$ cat config.mk
export PLATFORM = ihp-sg13g2
export DESIGN_NAME = window_slide_flat
export DESIGN_NICKNAME = d
export VERILOG_FILES = /design/src/rtl/window_slide_if.sv /design/src/rtl/window_slide.sv /design/src/flat_wrapper.sv
export SDC_FILE = /design/constraint.sdc
export NUM_CORES = 1
export LEC_CHECK = 0
export ABC_AREA = 1
export ABC_CLOCK_PERIOD_IN_PS = 1470
export BUFFER_PORTS_ARGS = -buffer_cell sg13g2_buf_4
export CAP_MARGIN = 10
export CORE_ASPECT_RATIO = 0.5
export CORE_MARGIN = 24
export CORE_UTILIZATION = 45
export CTS_BUF_LIST = sg13g2_buf_4 sg13g2_buf_8
export DETAILED_ROUTE_END_ITERATION = 6
export PLACE_DENSITY_LB_ADDON = 0.15
export SYNTH_ARGS = -nofsm -noshare
export SYNTH_HDL_FRONTEND = slang
export SYNTH_SLANG_ARGS = --single-unit
$ cat constraint.sdc
create_clock -name clk -period 1.47 [get_ports clk]
set_input_delay 0.2205 -clock clk [delete_from_list [all_inputs] [get_ports clk]]
set_output_delay 0.2205 -clock clk [all_outputs]
set_load 0.02 [all_outputs]
$ cat src/rtl/window_slide_if.sv
// Pixel-stream and window-output bundle for window_slide.
// Latency: none (wires only).
// Backpressure: the master raises slide to stall the slave. The slave then holds its state and consumes no pixel.
// Signals:
//   new_image - start strobe (master -> slave)
//   x_in      - binary pixel (master -> slave)
//   slide     - stall request (master -> slave)
//   y_out     - K*K window, where y_out[0] is the top-left pixel (slave -> master)
//   valid_ws  - one-cycle qualifier for y_out (slave -> master)
//   done      - end-of-image pulse (slave -> master)
//   busy      - image ingest in progress (slave -> master)
interface window_slide_if #(
  parameter int KERNEL_SIZE = 3
) ();
  logic new_image;
  logic x_in;
  logic slide;
  logic y_out [KERNEL_SIZE*KERNEL_SIZE-1:0];
  logic valid_ws;
  logic done;
  logic busy;

  modport master (
    output new_image, x_in, slide,
    input  y_out, valid_ws, done, busy
  );

  modport slave (
    input  new_image, x_in, slide,
    output y_out, valid_ws, done, busy
  );
endinterface

$ cat src/rtl/window_slide.sv
// Sliding K x K window generator over a row-major binary pixel stream, with stride S.
// Latency: a window is registered on the edge that accepts its bottom-right pixel, and valid_ws is high in the following cycle.
// Backpressure: while slide=1 the block consumes no pixel and holds its state, and valid_ws and done are forced low.
// Ports:
//   clk, rst - single clock, with an asynchronous active-high reset
//   ws       - slave side of window_slide_if (pixel stream in, window/valid/done/busy out)
module window_slide #(
  parameter int IMAGE_ROW_LEN = 10,
  parameter int IMAGE_COL_LEN = 20,
  parameter int KERNEL_SIZE   = 3,
  parameter int STRIDE        = 1
) (
  input  logic clk,
  input  logic rst,
  window_slide_if.slave ws
);

  localparam int K      = KERNEL_SIZE;
  localparam int NWIN   = K * K;
  // (K-1) full rows plus K pixels: enough history to reach the top-left tap.
  localparam int LB_LEN = (K - 1) * IMAGE_COL_LEN + K;
  localparam int RW     = (IMAGE_ROW_LEN > 1) ? $clog2(IMAGE_ROW_LEN) : 1;
  localparam int CW     = (IMAGE_COL_LEN > 1) ? $clog2(IMAGE_COL_LEN) : 1;
  localparam int SW     = (STRIDE > 1) ? $clog2(STRIDE) : 1;

  localparam logic [RW-1:0] ROW_LAST = RW'(IMAGE_ROW_LEN - 1);
  localparam logic [RW-1:0] ROW_KM1  = RW'(K - 1);
  localparam logic [CW-1:0] COL_LAST = CW'(IMAGE_COL_LEN - 1);
  localparam logic [CW-1:0] COL_KM1  = CW'(K - 1);
  localparam logic [SW-1:0] S_LAST   = SW'(STRIDE - 1);

  if (K > IMAGE_ROW_LEN || K > IMAGE_COL_LEN || STRIDE < 1 || K < 1) begin : g_bad_param
    $error("window_slide: illegal parameter combination");
  end

  // The row and column counters hold the position of the next pixel to accept.
  // The phase counters hold (pos-K+1) mod S for that position, which avoids a divider.
  logic [RW-1:0]     row_q, row_d;
  logic [CW-1:0]     col_q, col_d;
  logic [SW-1:0]     rph_q, rph_d;
  logic [SW-1:0]     cph_q, cph_d;
  logic              busy_q, busy_d;
  logic              done_q, done_d;
  logic              valid_q, valid_d;
  logic [LB_LEN-1:0] lb_q, lb_d;
  logic              y_q [NWIN-1:0];
  logic              y_d [NWIN-1:0];

  logic              accept;
  logic [RW-1:0]     cur_r;
  logic [CW-1:0]     cur_c;
  logic [SW-1:0]     cur_rph;
  logic [SW-1:0]     cur_cph;
  logic              last_col;
  logic              last_pix;
  logic              win_hit;
  logic [LB_LEN-1:0] lb_shift;
  logic              win [NWIN-1:0];

  assign accept = (busy_q | ws.new_image) & ~ws.slide;

  // A start strobe overrides the running position (restart without done).
  assign cur_r   = ws.new_image ? '0 : row_q;
  assign cur_c   = ws.new_image ? '0 : col_q;
  assign cur_rph = ws.new_image ? '0 : rph_q;
  assign cur_cph = ws.new_image ? '0 : cph_q;

  assign last_col = (cur_c == COL_LAST);
  assign last_pix = last_col && (cur_r == ROW_LAST);
  assign win_hit  = (cur_r >= ROW_KM1) && (cur_c >= COL_KM1) &&
                    (cur_rph == '0) && (cur_cph == '0);

  // The window is tapped from the buffer as it will look after the shift.
  // The pixel being accepted is therefore already the bottom-right tap.
  always_comb begin
    lb_shift    = '0;
    lb_shift[0] = ws.x_in;
    for (int n = 1; n < LB_LEN; n++) begin
      lb_shift[n] = lb_q[n-1];
    end
    for (int i = 0; i < K; i++) begin
      for (int j = 0; j < K; j++) begin
        win[i*K+j] = lb_shift[(K-1-i)*IMAGE_COL_LEN + (K-1-j)];
      end
    end
  end

  always_comb begin
    row_d   = row_q;
    col_d   = col_q;
    rph_d   = rph_q;
    cph_d   = cph_q;
    busy_d  = busy_q;
    lb_d    = lb_q;
    done_d  = 1'b0;
    valid_d = 1'b0;
    for (int n = 0; n < NWIN; n++) begin
      y_d[n] = y_q[n];
    end

    if (accept) begin
      lb_d    = lb_shift;
      busy_d  = ~last_pix;
      done_d  = last_pix;
      valid_d = win_hit;
      if (win_hit) begin
        for (int n = 0; n < NWIN; n++) begin
          y_d[n] = win[n];
        end
      end

      // Column phase restarts at 0 until the next column reaches K-1.
      if (last_col || (cur_c < COL_KM1)) begin
        cph_d = '0;
      end else begin
        cph_d = (cur_cph == S_LAST) ? '0 : cur_cph + 1'b1;
      end

      if (last_col) begin
        col_d = '0;
        row_d = last_pix ? '0 : cur_r + 1'b1;
        if (cur_r < ROW_KM1) begin
          rph_d = '0;
        end else begin
          rph_d = (cur_rph == S_LAST) ? '0 : cur_rph + 1'b1;
        end
      end else begin
        col_d = cur_c + 1'b1;
        row_d = cur_r;
        rph_d = cur_rph;
      end
    end
  end

  always_ff @(posedge clk or posedge rst) begin
    if (rst) begin
      row_q   <= '0;
      col_q   <= '0;
      rph_q   <= '0;
      cph_q   <= '0;
      busy_q  <= 1'b0;
      done_q  <= 1'b0;
      valid_q <= 1'b0;
      lb_q    <= '0;
      for (int n = 0; n < NWIN; n++) begin
        y_q[n] <= 1'b0;
      end
    end else begin
      row_q   <= row_d;
      col_q   <= col_d;
      rph_q   <= rph_d;
      cph_q   <= cph_d;
      busy_q  <= busy_d;
      done_q  <= done_d;
      valid_q <= valid_d;
      lb_q    <= lb_d;
      for (int n = 0; n < NWIN; n++) begin
        y_q[n] <= y_d[n];
      end
    end
  end

  assign ws.y_out    = y_q;
  assign ws.valid_ws = valid_q;
  assign ws.done     = done_q;
  assign ws.busy     = busy_q;

endmodule

$ cat src/flat_wrapper.sv
// flat-port wrapper written by rule: the top's interface ports become plain ports
module window_slide_flat 
#(
  parameter int IMAGE_ROW_LEN = 10,
  parameter int IMAGE_COL_LEN = 20,
  parameter int KERNEL_SIZE   = 3,
  parameter int STRIDE        = 1
)
  (clk, rst, ws_new_image, ws_x_in, ws_slide, ws_y_out, ws_valid_ws, ws_done, ws_busy);
  window_slide_if #(.KERNEL_SIZE(KERNEL_SIZE)) ws_i ();
  input  logic clk;
  input  logic rst;
  input wire logic [$bits(ws_i.new_image)-1:0] ws_new_image;
  input wire logic [$bits(ws_i.x_in)-1:0] ws_x_in;
  input wire logic [$bits(ws_i.slide)-1:0] ws_slide;
  output wire logic [$bits(ws_i.y_out)-1:0] ws_y_out;
  output wire logic [$bits(ws_i.valid_ws)-1:0] ws_valid_ws;
  output wire logic [$bits(ws_i.done)-1:0] ws_done;
  output wire logic [$bits(ws_i.busy)-1:0] ws_busy;
  assign ws_i.new_image = ws_new_image;
  assign ws_i.x_in = ws_x_in;
  assign ws_i.slide = ws_slide;
  assign ws_y_out = {>>{ws_i.y_out}};
  assign ws_valid_ws = ws_i.valid_ws;
  assign ws_done = ws_i.done;
  assign ws_busy = ws_i.busy;
  window_slide #(.IMAGE_ROW_LEN(IMAGE_ROW_LEN), .IMAGE_COL_LEN(IMAGE_COL_LEN), .KERNEL_SIZE(KERNEL_SIZE), .STRIDE(STRIDE)) u_core (.clk(clk), .rst(rst), .ws(ws_i));
endmodule
==> results of run 1 <==
[worst register-to-register path, stage delays in order, from the launching register on]
cell and delay (ps):
dfrbpq_1 180, inv_1 50, a21o_1 130, buf_1 160
buf_1 180, buf_1 190, nand2_1 90, o21ai_1 50
[cells in the mapped netlist, drive strengths merged]
master and count:
nand2 44, a21oi 25, dfrbpq 64, nand3 6, nor2 26, xnor2 3
buf 12, nor4 2, nand4 4, inv 40, o21ai 42, a21o 1
nor2b 1, nor3 3
[state kept, by name, summed over array words and instances (netlist names)]
register / flops
u_core.col_q: 5
u_core.ws.busy: 1
u_core.ws.valid_ws: 1
u_core.lb_q: 42
u_core.rph_q: 1
u_core.ws.done: 1
u_core.ws.y_out: 9
u_core.row_q: 4
[layer usage]
metal   up-vias  global-route usage [%]
Metal5        -                       0
Metal2      831                    10.6
Metal3       31                    6.92
Metal4        0                  0.0781
Metal1     1048                       -
[stage by stage]
stage	instance area [um^2]	setup slack [ps]	utilization [%]	total power, mW	cells
final	5600	326	56.4	4.36	328
after global routing	5600	187	56.4	4.54	328
after CTS	5600	320	56.4	4.40	328
after detailed placement	5200	134	52.4	3.09	311
after global placement	5200	199	52.4	3.08	311
after floorplan	4810	442	-	2.93	273
[where the power goes]
group / total, mW / internal, mW / switching, mW
logic: 0.359 / 0.150 / 0.209
clock network: 1.30 / 0.838 / 0.457
registers: 2.70 / 2.63 / 0.0700
[layout make-up]
| class | count | share of cell area [%] |
|---|---|---|
| Timing Repair Buffer | 50 | 8.78 |
| Multi-Input combinational cell | 157 | 24.1 |
| Clock buffer | 17 | 7.16 |
| Sequential cell | 64 | 56.0 |
| Inverter | 40 | 4.02 |
[final timing paths]
path / cells after the start / slack, ps / end
setup / recovery: 7 / 330 / u_core.lb_q[28]
hold / removal: 2 / 180 / u_core.col_q[1]
setup reg to reg: 7 / 330 / u_core.lb_q[28]
hold reg to reg: 2 / 290 / u_core.lb_q[40]
max in group asynchronous: 4 / 790 / u_core.ws.y_out[4]
min in group asynchronous: 2 / 250 / u_core.lb_q[11]
[cell families (layout without fill, tap and decap cells)]
| group | count (synthesis) | in the layout | share of synthesized area (%) |
|---|---|---|---|
| AND/OR/NAND/NOR | 86 | 86 | 14.3 |
| AO/OA/AOI/OAI | 68 | 68 | 12.9 |
| flip-flops | 64 | 64 | 65.2 |
| buffers and inverters | 52 | 107 | 6.79 |
| XOR/XNOR | 3 | 3 | 0.905 |
==> impl_metrics.ini, run 1 <==
[outcome]
outcome = complete, but fails checks
violations = fanout limit

[die]
row_count = 18
start_util_pct = 48.5
n_tap_cell = 0
die_area_um2 = 23500
design.portCount = 17
die_y_um = 121
core_area_um2 = 9930
die_x_um = 194

[detailed_routing]
drcViolationCount = 0
drt-total-wl_um = 6670
ant_nets = 0
vias = 1910
avgViaCountPerCell = 5.82
firstDrtPassIters = 4
drt_iter0_drc = 61
wl_metal4_um = 146
wl_metal2_um = 3480
route.metal3.wl_um = 3040
wire_per_inst_um = 20.3
maxUsedRoutingLayer = Metal4

[worst_setup_path]
path_cells = inv_1 > a21o_1 > buf_1 > buf_1 > buf_1 > nand2_1 > o21ai_1
cp.required_ps = 1560
cp-startpoint = u_core.ws.busy
cp.arrival_ps = 1240
max_stage_delay_ps = 190
slowest_stage = buf_1
critPathTopFamily = buffers and inverters
criticalPathCategory = flip-flop to flip-flop
path_max_fanout = 8
reg2reg_from = u_core.ws.busy
crit_top_cell = buf_1
worst-path-buf-inv = 4
critPathLaunchType = flip-flop
setup.worst_path.end_class = flip-flop

[yosys]
synthCells = 273
synth_nets = 278
syn-cell-area_um2 = 4810
ys_seq_elements = 64
synth_area_leaders = dfrbpq_1 (65%), o21ai_1 (7.9%), nand2_1 (6.5%)
yosysWarnings = 1
synthDominantCellAreaShare_pct = 65.2
yosysSeqAreaShare_pct = 65.2
yosysTopAreaCell = dfrbpq_1
yosysUniqueCellTypes = 20
syn_area_per_cell_um2 = 17.6

[clock_tree]
cts_root_buffer = buf_8
post-cts-setup-buffers = 0
clock-sinks = 64
worstSkewPairLatency_ps = 220
cts_tree = done
cts_buffer_depth = 2
clkSlewWorstSetupHoldPaths_ps = 30
postCtsHoldBufs = 0
numCtsBuffers = 17
cts_resized = 0
ctsHtreeMaxLevel = 4

[placement]
io_buffers = 16
hpwl_um = 4910
gp_congestion = 0.454

[cells_and_area]
layout.nets = 335
diodes = 0
multi_input_area_um2 = 1350
nFillCells = 537
seqCellArea_um2 = 3140
mostFrequentLayoutCells = dfrbpq_1 (64), nand2_1 (43), o21ai_1 (42), inv_1 (38), buf_1 (30)
area_delta_synth_final_pct = 16.4
final_common_cell = dfrbpq_1
layout-drive-gt1-share_pct = 12.8

[timing]
fin_crit_ps = 1140
whs_ps = 184
hold_viol = 0
worstMarginPinSlew_ps = 221
slew_viol_final = 0
worst_clock_skew_ps = 2.84
setup_viol = 0
finalCritPeriodShare_pct = 77.8
maxSlewHeadroom_pct = 91.2
setup_tns_ps = 0
rsz0062_at_grt = no
clock.fmax_mhz = 874
drv_fanout = 1

[worst_hold_path]
hp-start = ws_new_image
hold_path.class = primary input to flip-flop

[global_route]
grt_use_total_pct = 4.29
gr-total-overflow = 0
grt_antenna_before_repair = 0
grt_pass1_wl_um = 11200
grt_max_degree = 17
grt_pass1_vias = 1949

[pwr]
power.density_nw_per_um2 = 778
p_leak_nw = 305
ir_drop_v = 0.0102

[run]
maxCapViolations = 0
(Power assumes the default switching activity.)
==> run 2, diff against run 1 <==
--- a/config.mk
+++ b/config.mk
@@ -5,8 +5,8 @@
 export SDC_FILE = /design/constraint.sdc
 export NUM_CORES = 1
 export LEC_CHECK = 0
-export ABC_AREA = 1
-export ABC_CLOCK_PERIOD_IN_PS = 1470
+export ABC_AREA = 0
+export ABC_CLOCK_PERIOD_IN_PS = 900
 export BUFFER_PORTS_ARGS = -buffer_cell sg13g2_buf_4
 export CAP_MARGIN = 10
 export CORE_ASPECT_RATIO = 0.5
==> constraint.sdc (replaced) <==
create_clock -name clk -period 0.9 [get_ports clk]
set_input_delay 0.135 -clock clk [delete_from_list [all_inputs] [get_ports clk]]
set_output_delay 0.135 -clock clk [all_outputs]
set_load 0.02 [all_outputs]
==> impl_metrics.ini, run 2 <==
[timing]
clock.fmax_mhz = 960
hold_viol = 0
fin_crit_ps = 1040
drv_fanout = 1
slew_viol_final = 0
setup_viol = 62
setup_slack_ps = -142
worstMarginPinSlew_ps = 217
maxSlewHeadroom_pct = 91.3
finalCritPeriodShare_pct = 116
worst_clock_skew_ps = 3.69
rsz0062_at_grt = yes

[yosys]
yosysWarnings = 1
synthCells = 191
synth_comb_area_leader = multiplexers
syn-cell-area_um2 = 4820
ys_seq_elements = 64
synth_nets = 196
synthSimpleGateAreaFrac_pct = 8.85
yosysTopAreaCell = dfrbpq_1
synthDominantCellAreaShare_pct = 65.1
yosys-top-cells-count = dfrbpq_1 (64), mux2_1 (52), o21ai_1 (9), nand2b_1 (7), inv_1 (6)
muxShareOfSynthArea_pct = 19.6
yosysSeqAreaShare_pct = 65.1
synth_area_leaders = dfrbpq_1 (65%), mux2_1 (20%), o21ai_1 (1.7%)
synthXorXnorAreaFrac_pct = 0.301
yosysUniqueCellTypes = 27
synth_compound_area_share_pct = 3.27
synthFlopType = dfrbpq_1
synth.most_common_cell = dfrbpq_1
syn_area_per_cell_um2 = 25.2

[worst_setup_path]
cp.arrival_ps = 1150
path_max_fanout = 2
path_cells = nand2b_1 > or2_2 > nor4_2 > buf_1 > mux2_1
criticalPathCategory = flip-flop to flip-flop
cp.required_ps = 1010
setup.worst_path.end_class = flip-flop
slowest_stage = nor4_2
critPathLaunchType = flip-flop
max_stage_delay_ps = 230

[detailed_routing]
firstDrtPassIters = 4
wl_metal2_um = 3880
drt-total-wl_um = 7230
vias = 1736
drt_iter0_drc = 157
ant_nets = 0
wl_metal4_um = 117
avgViaCountPerCell = 6.01
route.metal3.wl_um = 3230
wire_per_inst_um = 25.0
drcViolationCount = 0

[pwr]
power_mw = 7.74
p_clk_share_pct = 29.1
ir_drop_v = 0.00770
p_seq_share_pct = 62.5
p_int_mw = 6.48
power.switching_mw = 1.26
swShare_pct = 16.3
power.density_nw_per_um2 = 1240
power_frac_comb_pct = 8.4
p_leak_nw = 279

[cells_and_area]
design_area_um2 = 6260
largest_register_ffs = 42
largest_register = u_core.lb_q
mostFrequentLayoutCells = dfrbpq_1 (60), mux2_1 (52), buf_1 (40), buf_8 (25), inv_1 (19)
layout.nets = 282
final_common_cell = dfrbpq_1
area_delta_synth_final_pct = 29.9
layout-drive-gt1-share_pct = 24.9
diodes = 0

[outcome]
violations = fanout limit, setup timing
outcome = complete, but fails checks

[die]
row_count = 18
die_x_um = 194
start_util_pct = 48.5
n_tap_cell = 0
design.portCount = 17
core_area_um2 = 9930
die_y_um = 121
die_area_um2 = 23600

[placement]
gp_congestion = 0.448
place_area_um2 = 5460
io_buffers = 16
place_ws_ps = -195
hpwl_um = 5070

[global_route]
grt_max_degree = 17
grt_antenna_before_repair = 0
gr-total-overflow = 0
grt_pass1_vias = 1904
grt_use_total_pct = 4.54
grt_pass1_wl_um = 11800

[clock_tree]
cts_tree = done
cts_root_buffer = buf_8
postCtsHoldBufs = 0
numCtsBuffers = 17
worstSkewPairLatency_ps = 220
clock-sinks = 64
ctsHtreeMaxLevel = 4
clkSlewWorstSetupHoldPaths_ps = 30
cts_buffer_depth = 2

[run]
maxCapViolations = 0

[worst_hold_path]
hold_path.class = primary input to flip-flop
run 2: cell types whose count changed after synthesis, moves of 4 or more:
cell      previous run  this run
mux2_1               0        52
nand2_1             43         5
inv_1               39         6
o21ai_1             42         9
a21oi_1             25         3
nor2_1              26         4
nand2b_1             0         7
buf_1                9         4
nand3_1              6         1
nor4_1               1         5
run 2: worst paths after layout:
kind	startpoint	endpoint	slack [ps]	cells past startpoint
worst max-delay path	u_core.ws.busy	u_core.ws.y_out[3]	-140	5
worst max register to register	u_core.ws.busy	u_core.ws.y_out[3]	-140	5
worst min-delay path	ws_x_in	u_core.ws.y_out[8]	110	2
max in group asynchronous	rst	u_core.lb_q[41]	450	4
worst min register to register	u_core.rph_q	u_core.rph_q	290	1
min in group asynchronous	rst	u_core.lb_q[0]	190	3
run 2: logic make-up (layout without fill, tap and decap cells):
family | after synthesis | after routing
DFF | 64 | 64
muxes | 52 | 52
xor gates and xnor gates | 1 | 1
AOI/OAI and AO/OA | 16 | 16
and+or+nand+nor | 42 | 42
buffers and inverters | 16 | 114
run 2: cell type report:
type	count	area [um^2]
fill	472	3670
sequential	64	3140
multi-input combinational	111	1600
timing repair buffer	77	1010
clock buffer	17	401
clock inverter	14	76.2
inverter	6	34.5
run 2: per-stage QoR:
step	hold slack, ps	TNS, ps	instances	util (%)
floorplan	264	-1500	191	-
global placement	280	-3390	246	55.0
detailed placement	283	-4000	246	55.0
CTS	96.7	-5210	287	62.0
global route	89.9	-9460	289	63.1
finish	110	-6070	289	63.1
run 2: repair_timing:
action	4_1_cts	5_1_grt
pin swaps	3	2
hold endpoints to repair	0	0
cloned	0	0
gates resized for setup	20	10
endpoints found under the setup margin	51	64
setup buffers	11	3
run 2: worst max-delay path, delay by kind of cell (launching register included):
kind,cells,cell delay (ps)
flops,1,180
mux,1,160
simple gates,3,430
buf+inv,1,150
run 2: per-layer routing:
layer	vias up	global-route usage (%)	part of all wire, %
Metal5	-	0	0.069
Metal4	2	0	1.6
Metal3	32	7.44	45
Metal2	786	11.1	54
Metal1	916	-	-
run 2: power by group through the flow:
stage                     logic (mW)  clock network [mW]  registers [mW]
final                          0.651                2.25            4.84
after global routing           0.712                2.41            4.90
after CTS                      0.632                2.29            4.85
after detailed placement       0.592                   0            4.87
after global placement         0.570                   0            4.87
after floorplan                0.458                   0            4.80
==> run 3, diff against run 2 <==
--- a/config.mk
+++ b/config.mk
@@ -18,3 +18,4 @@
 export SYNTH_ARGS = -nofsm -noshare
 export SYNTH_HDL_FRONTEND = slang
 export SYNTH_SLANG_ARGS = --single-unit
+export TNS_END_PERCENT = 5
==> impl_metrics.ini, run 3 (synthesis gave the netlist of run 2 again) <==
[die]
die_area_um2 = 23600
die_x_um = 194
die_y_um = 121
core_area_um2 = 9930
start_util_pct = 48.5
design.portCount = 17
row_count = 18
n_tap_cell = 0

[cells_and_area]
final_common_cell = dfrbpq_1
area_delta_synth_final_pct = 23.9
fin_cells = 270
design_area_um2 = 5970
layout.nets = 277
layout-drive-gt1-share_pct = 24.4
diodes = 0
largest_register = u_core.lb_q
mostFrequentLayoutCells = dfrbpq_1 (61), mux2_1 (52), buf_1 (35), buf_8 (27), buf_4 (17)
largest_register_ffs = 42

[worst_setup_path]
path_max_fanout = 8
setup.worst_path.end_class = flip-flop
cp.arrival_ps = 1180
critPathLaunchType = flip-flop
slowest_stage = dfrbpq_2
cp.required_ps = 1010
max_stage_delay_ps = 190
path_cells = nand2b_1 > or2_2 > nor4_2 > buf_2 > buf_8 > mux2_1
critPathTopFamily = simple AND/OR/NAND/NOR gates
worst-path-buf-inv = 2
criticalPathCategory = flip-flop to flip-flop

[timing]
finalCritPeriodShare_pct = 119
fin_crit_ps = 1070
setup_tns_ps = -2940
hold_viol = 0
clock.fmax_mhz = 935
rsz0062_at_grt = yes
setup_viol = 36
maxSlewHeadroom_pct = 90.3
setup_slack_ps = -170
drv_fanout = 1
slew_viol_final = 0
worst_clock_skew_ps = 5.15
worstMarginPinSlew_ps = 244

[detailed_routing]
firstDrtPassIters = 4
wire_per_inst_um = 25.3
ant_nets = 0
drt_iter0_drc = 90
avgViaCountPerCell = 6.30
vias = 1701
drt-total-wl_um = 6830
drcViolationCount = 0

[clock_tree]
clock-sinks = 64
numCtsBuffers = 17
postCtsHoldBufs = 0
ctsHtreeMaxLevel = 4
worstSkewPairLatency_ps = 220
cts_root_buffer = buf_8
cts_tree = done
cts_buffer_depth = 2
clkSlewWorstSetupHoldPaths_ps = 30

[placement]
hpwl_um = 4780
numPlacedInstances = 249
io_buffers = 16
gp_congestion = 0.480
place_area_um2 = 5440

[pwr]
p_leak_nw = 299
ir_drop_v = 0.0108
power.density_nw_per_um2 = 1270

[global_route]
grt_use_total_pct = 4.31
grt_pass1_wl_um = 11200
grt_pass1_vias = 1833
grt_antenna_before_repair = 0
gr-total-overflow = 0
grt_max_degree = 17

[worst_hold_path]
hold_path.class = primary input to flip-flop

[outcome]
violations = fanout limit, setup timing
outcome = complete, but fails checks

[run]
maxCapViolations = 0
run 3: changes by cell type in the layout (fill, tap and decap cells not counted), sizes merged:
cell	previous run	this run
buf	94	89
inv	20	6
run 3: worst paths after layout:
path	endpoint	from	slack, ps	cells past startpoint
worst max register to register	u_core.ws.y_out[6]	u_core.ws.busy	-170	6
min in group asynchronous	u_core.lb_q[14]	rst	150	2
worst min register to register	u_core.rph_q	u_core.rph_q	290	1
worst max-delay path	u_core.ws.y_out[6]	u_core.ws.busy	-170	6
max in group asynchronous	u_core.row_q[2]	rst	440	3
worst min-delay path	u_core.ws.y_out[8]	ws_x_in	110	2
run 3: power breakdown:
group / total [mW] / switching [mW] / internal [mW]
combinational: 0.601 / 0.204 / 0.398
sequential: 4.83 / 0.202 / 4.63
clock: 2.14 / 0.772 / 1.37
total: 7.58 / 1.18 / 6.40
run 3: area by class of cell:
type / count / area (um^2)
Clock buffer: 17 / 401
Fill cell: 467 / 3960
Inverter: 6 / 34.5
Multi-Input combinational cell: 111 / 1570
Sequential cell: 64 / 3140
Timing Repair Buffer: 72 / 827
run 3: metrics by stage:
stage                     hold WS (ps)  setup slack, ps  util, %  power [mW]
final                              107             -170     60.1        7.58
after global routing              84.1             -213     60.1        7.86
after CTS                         98.2             -185     59.4        7.62
after detailed placement           277             -210     54.8        5.44
after global placement             279             -177     54.8        5.42
after floorplan                    264             -213        -        5.24
run 3: timing repair:
item / 4_1_cts / 5_1_grt
setup endpoints to repair: 60 / 61
gates resized for setup: 10 / 8
setup buffers: 1 / 3
pin swaps: 3 / 4
endpoints found under the hold margin: 0 / 0
run 3: layer usage:
metal / vias up / GRT usage (%) / part of all wire [%] / routed length [um]
Metal4: 0 / 0 / 1.1 / 73
Metal5: - / 0 / 0 / 0
Metal1: 893 / - / - / -
Metal3: 17 / 7.93 / 50 / 3410
Metal2: 791 / 9.47 / 49 / 3350
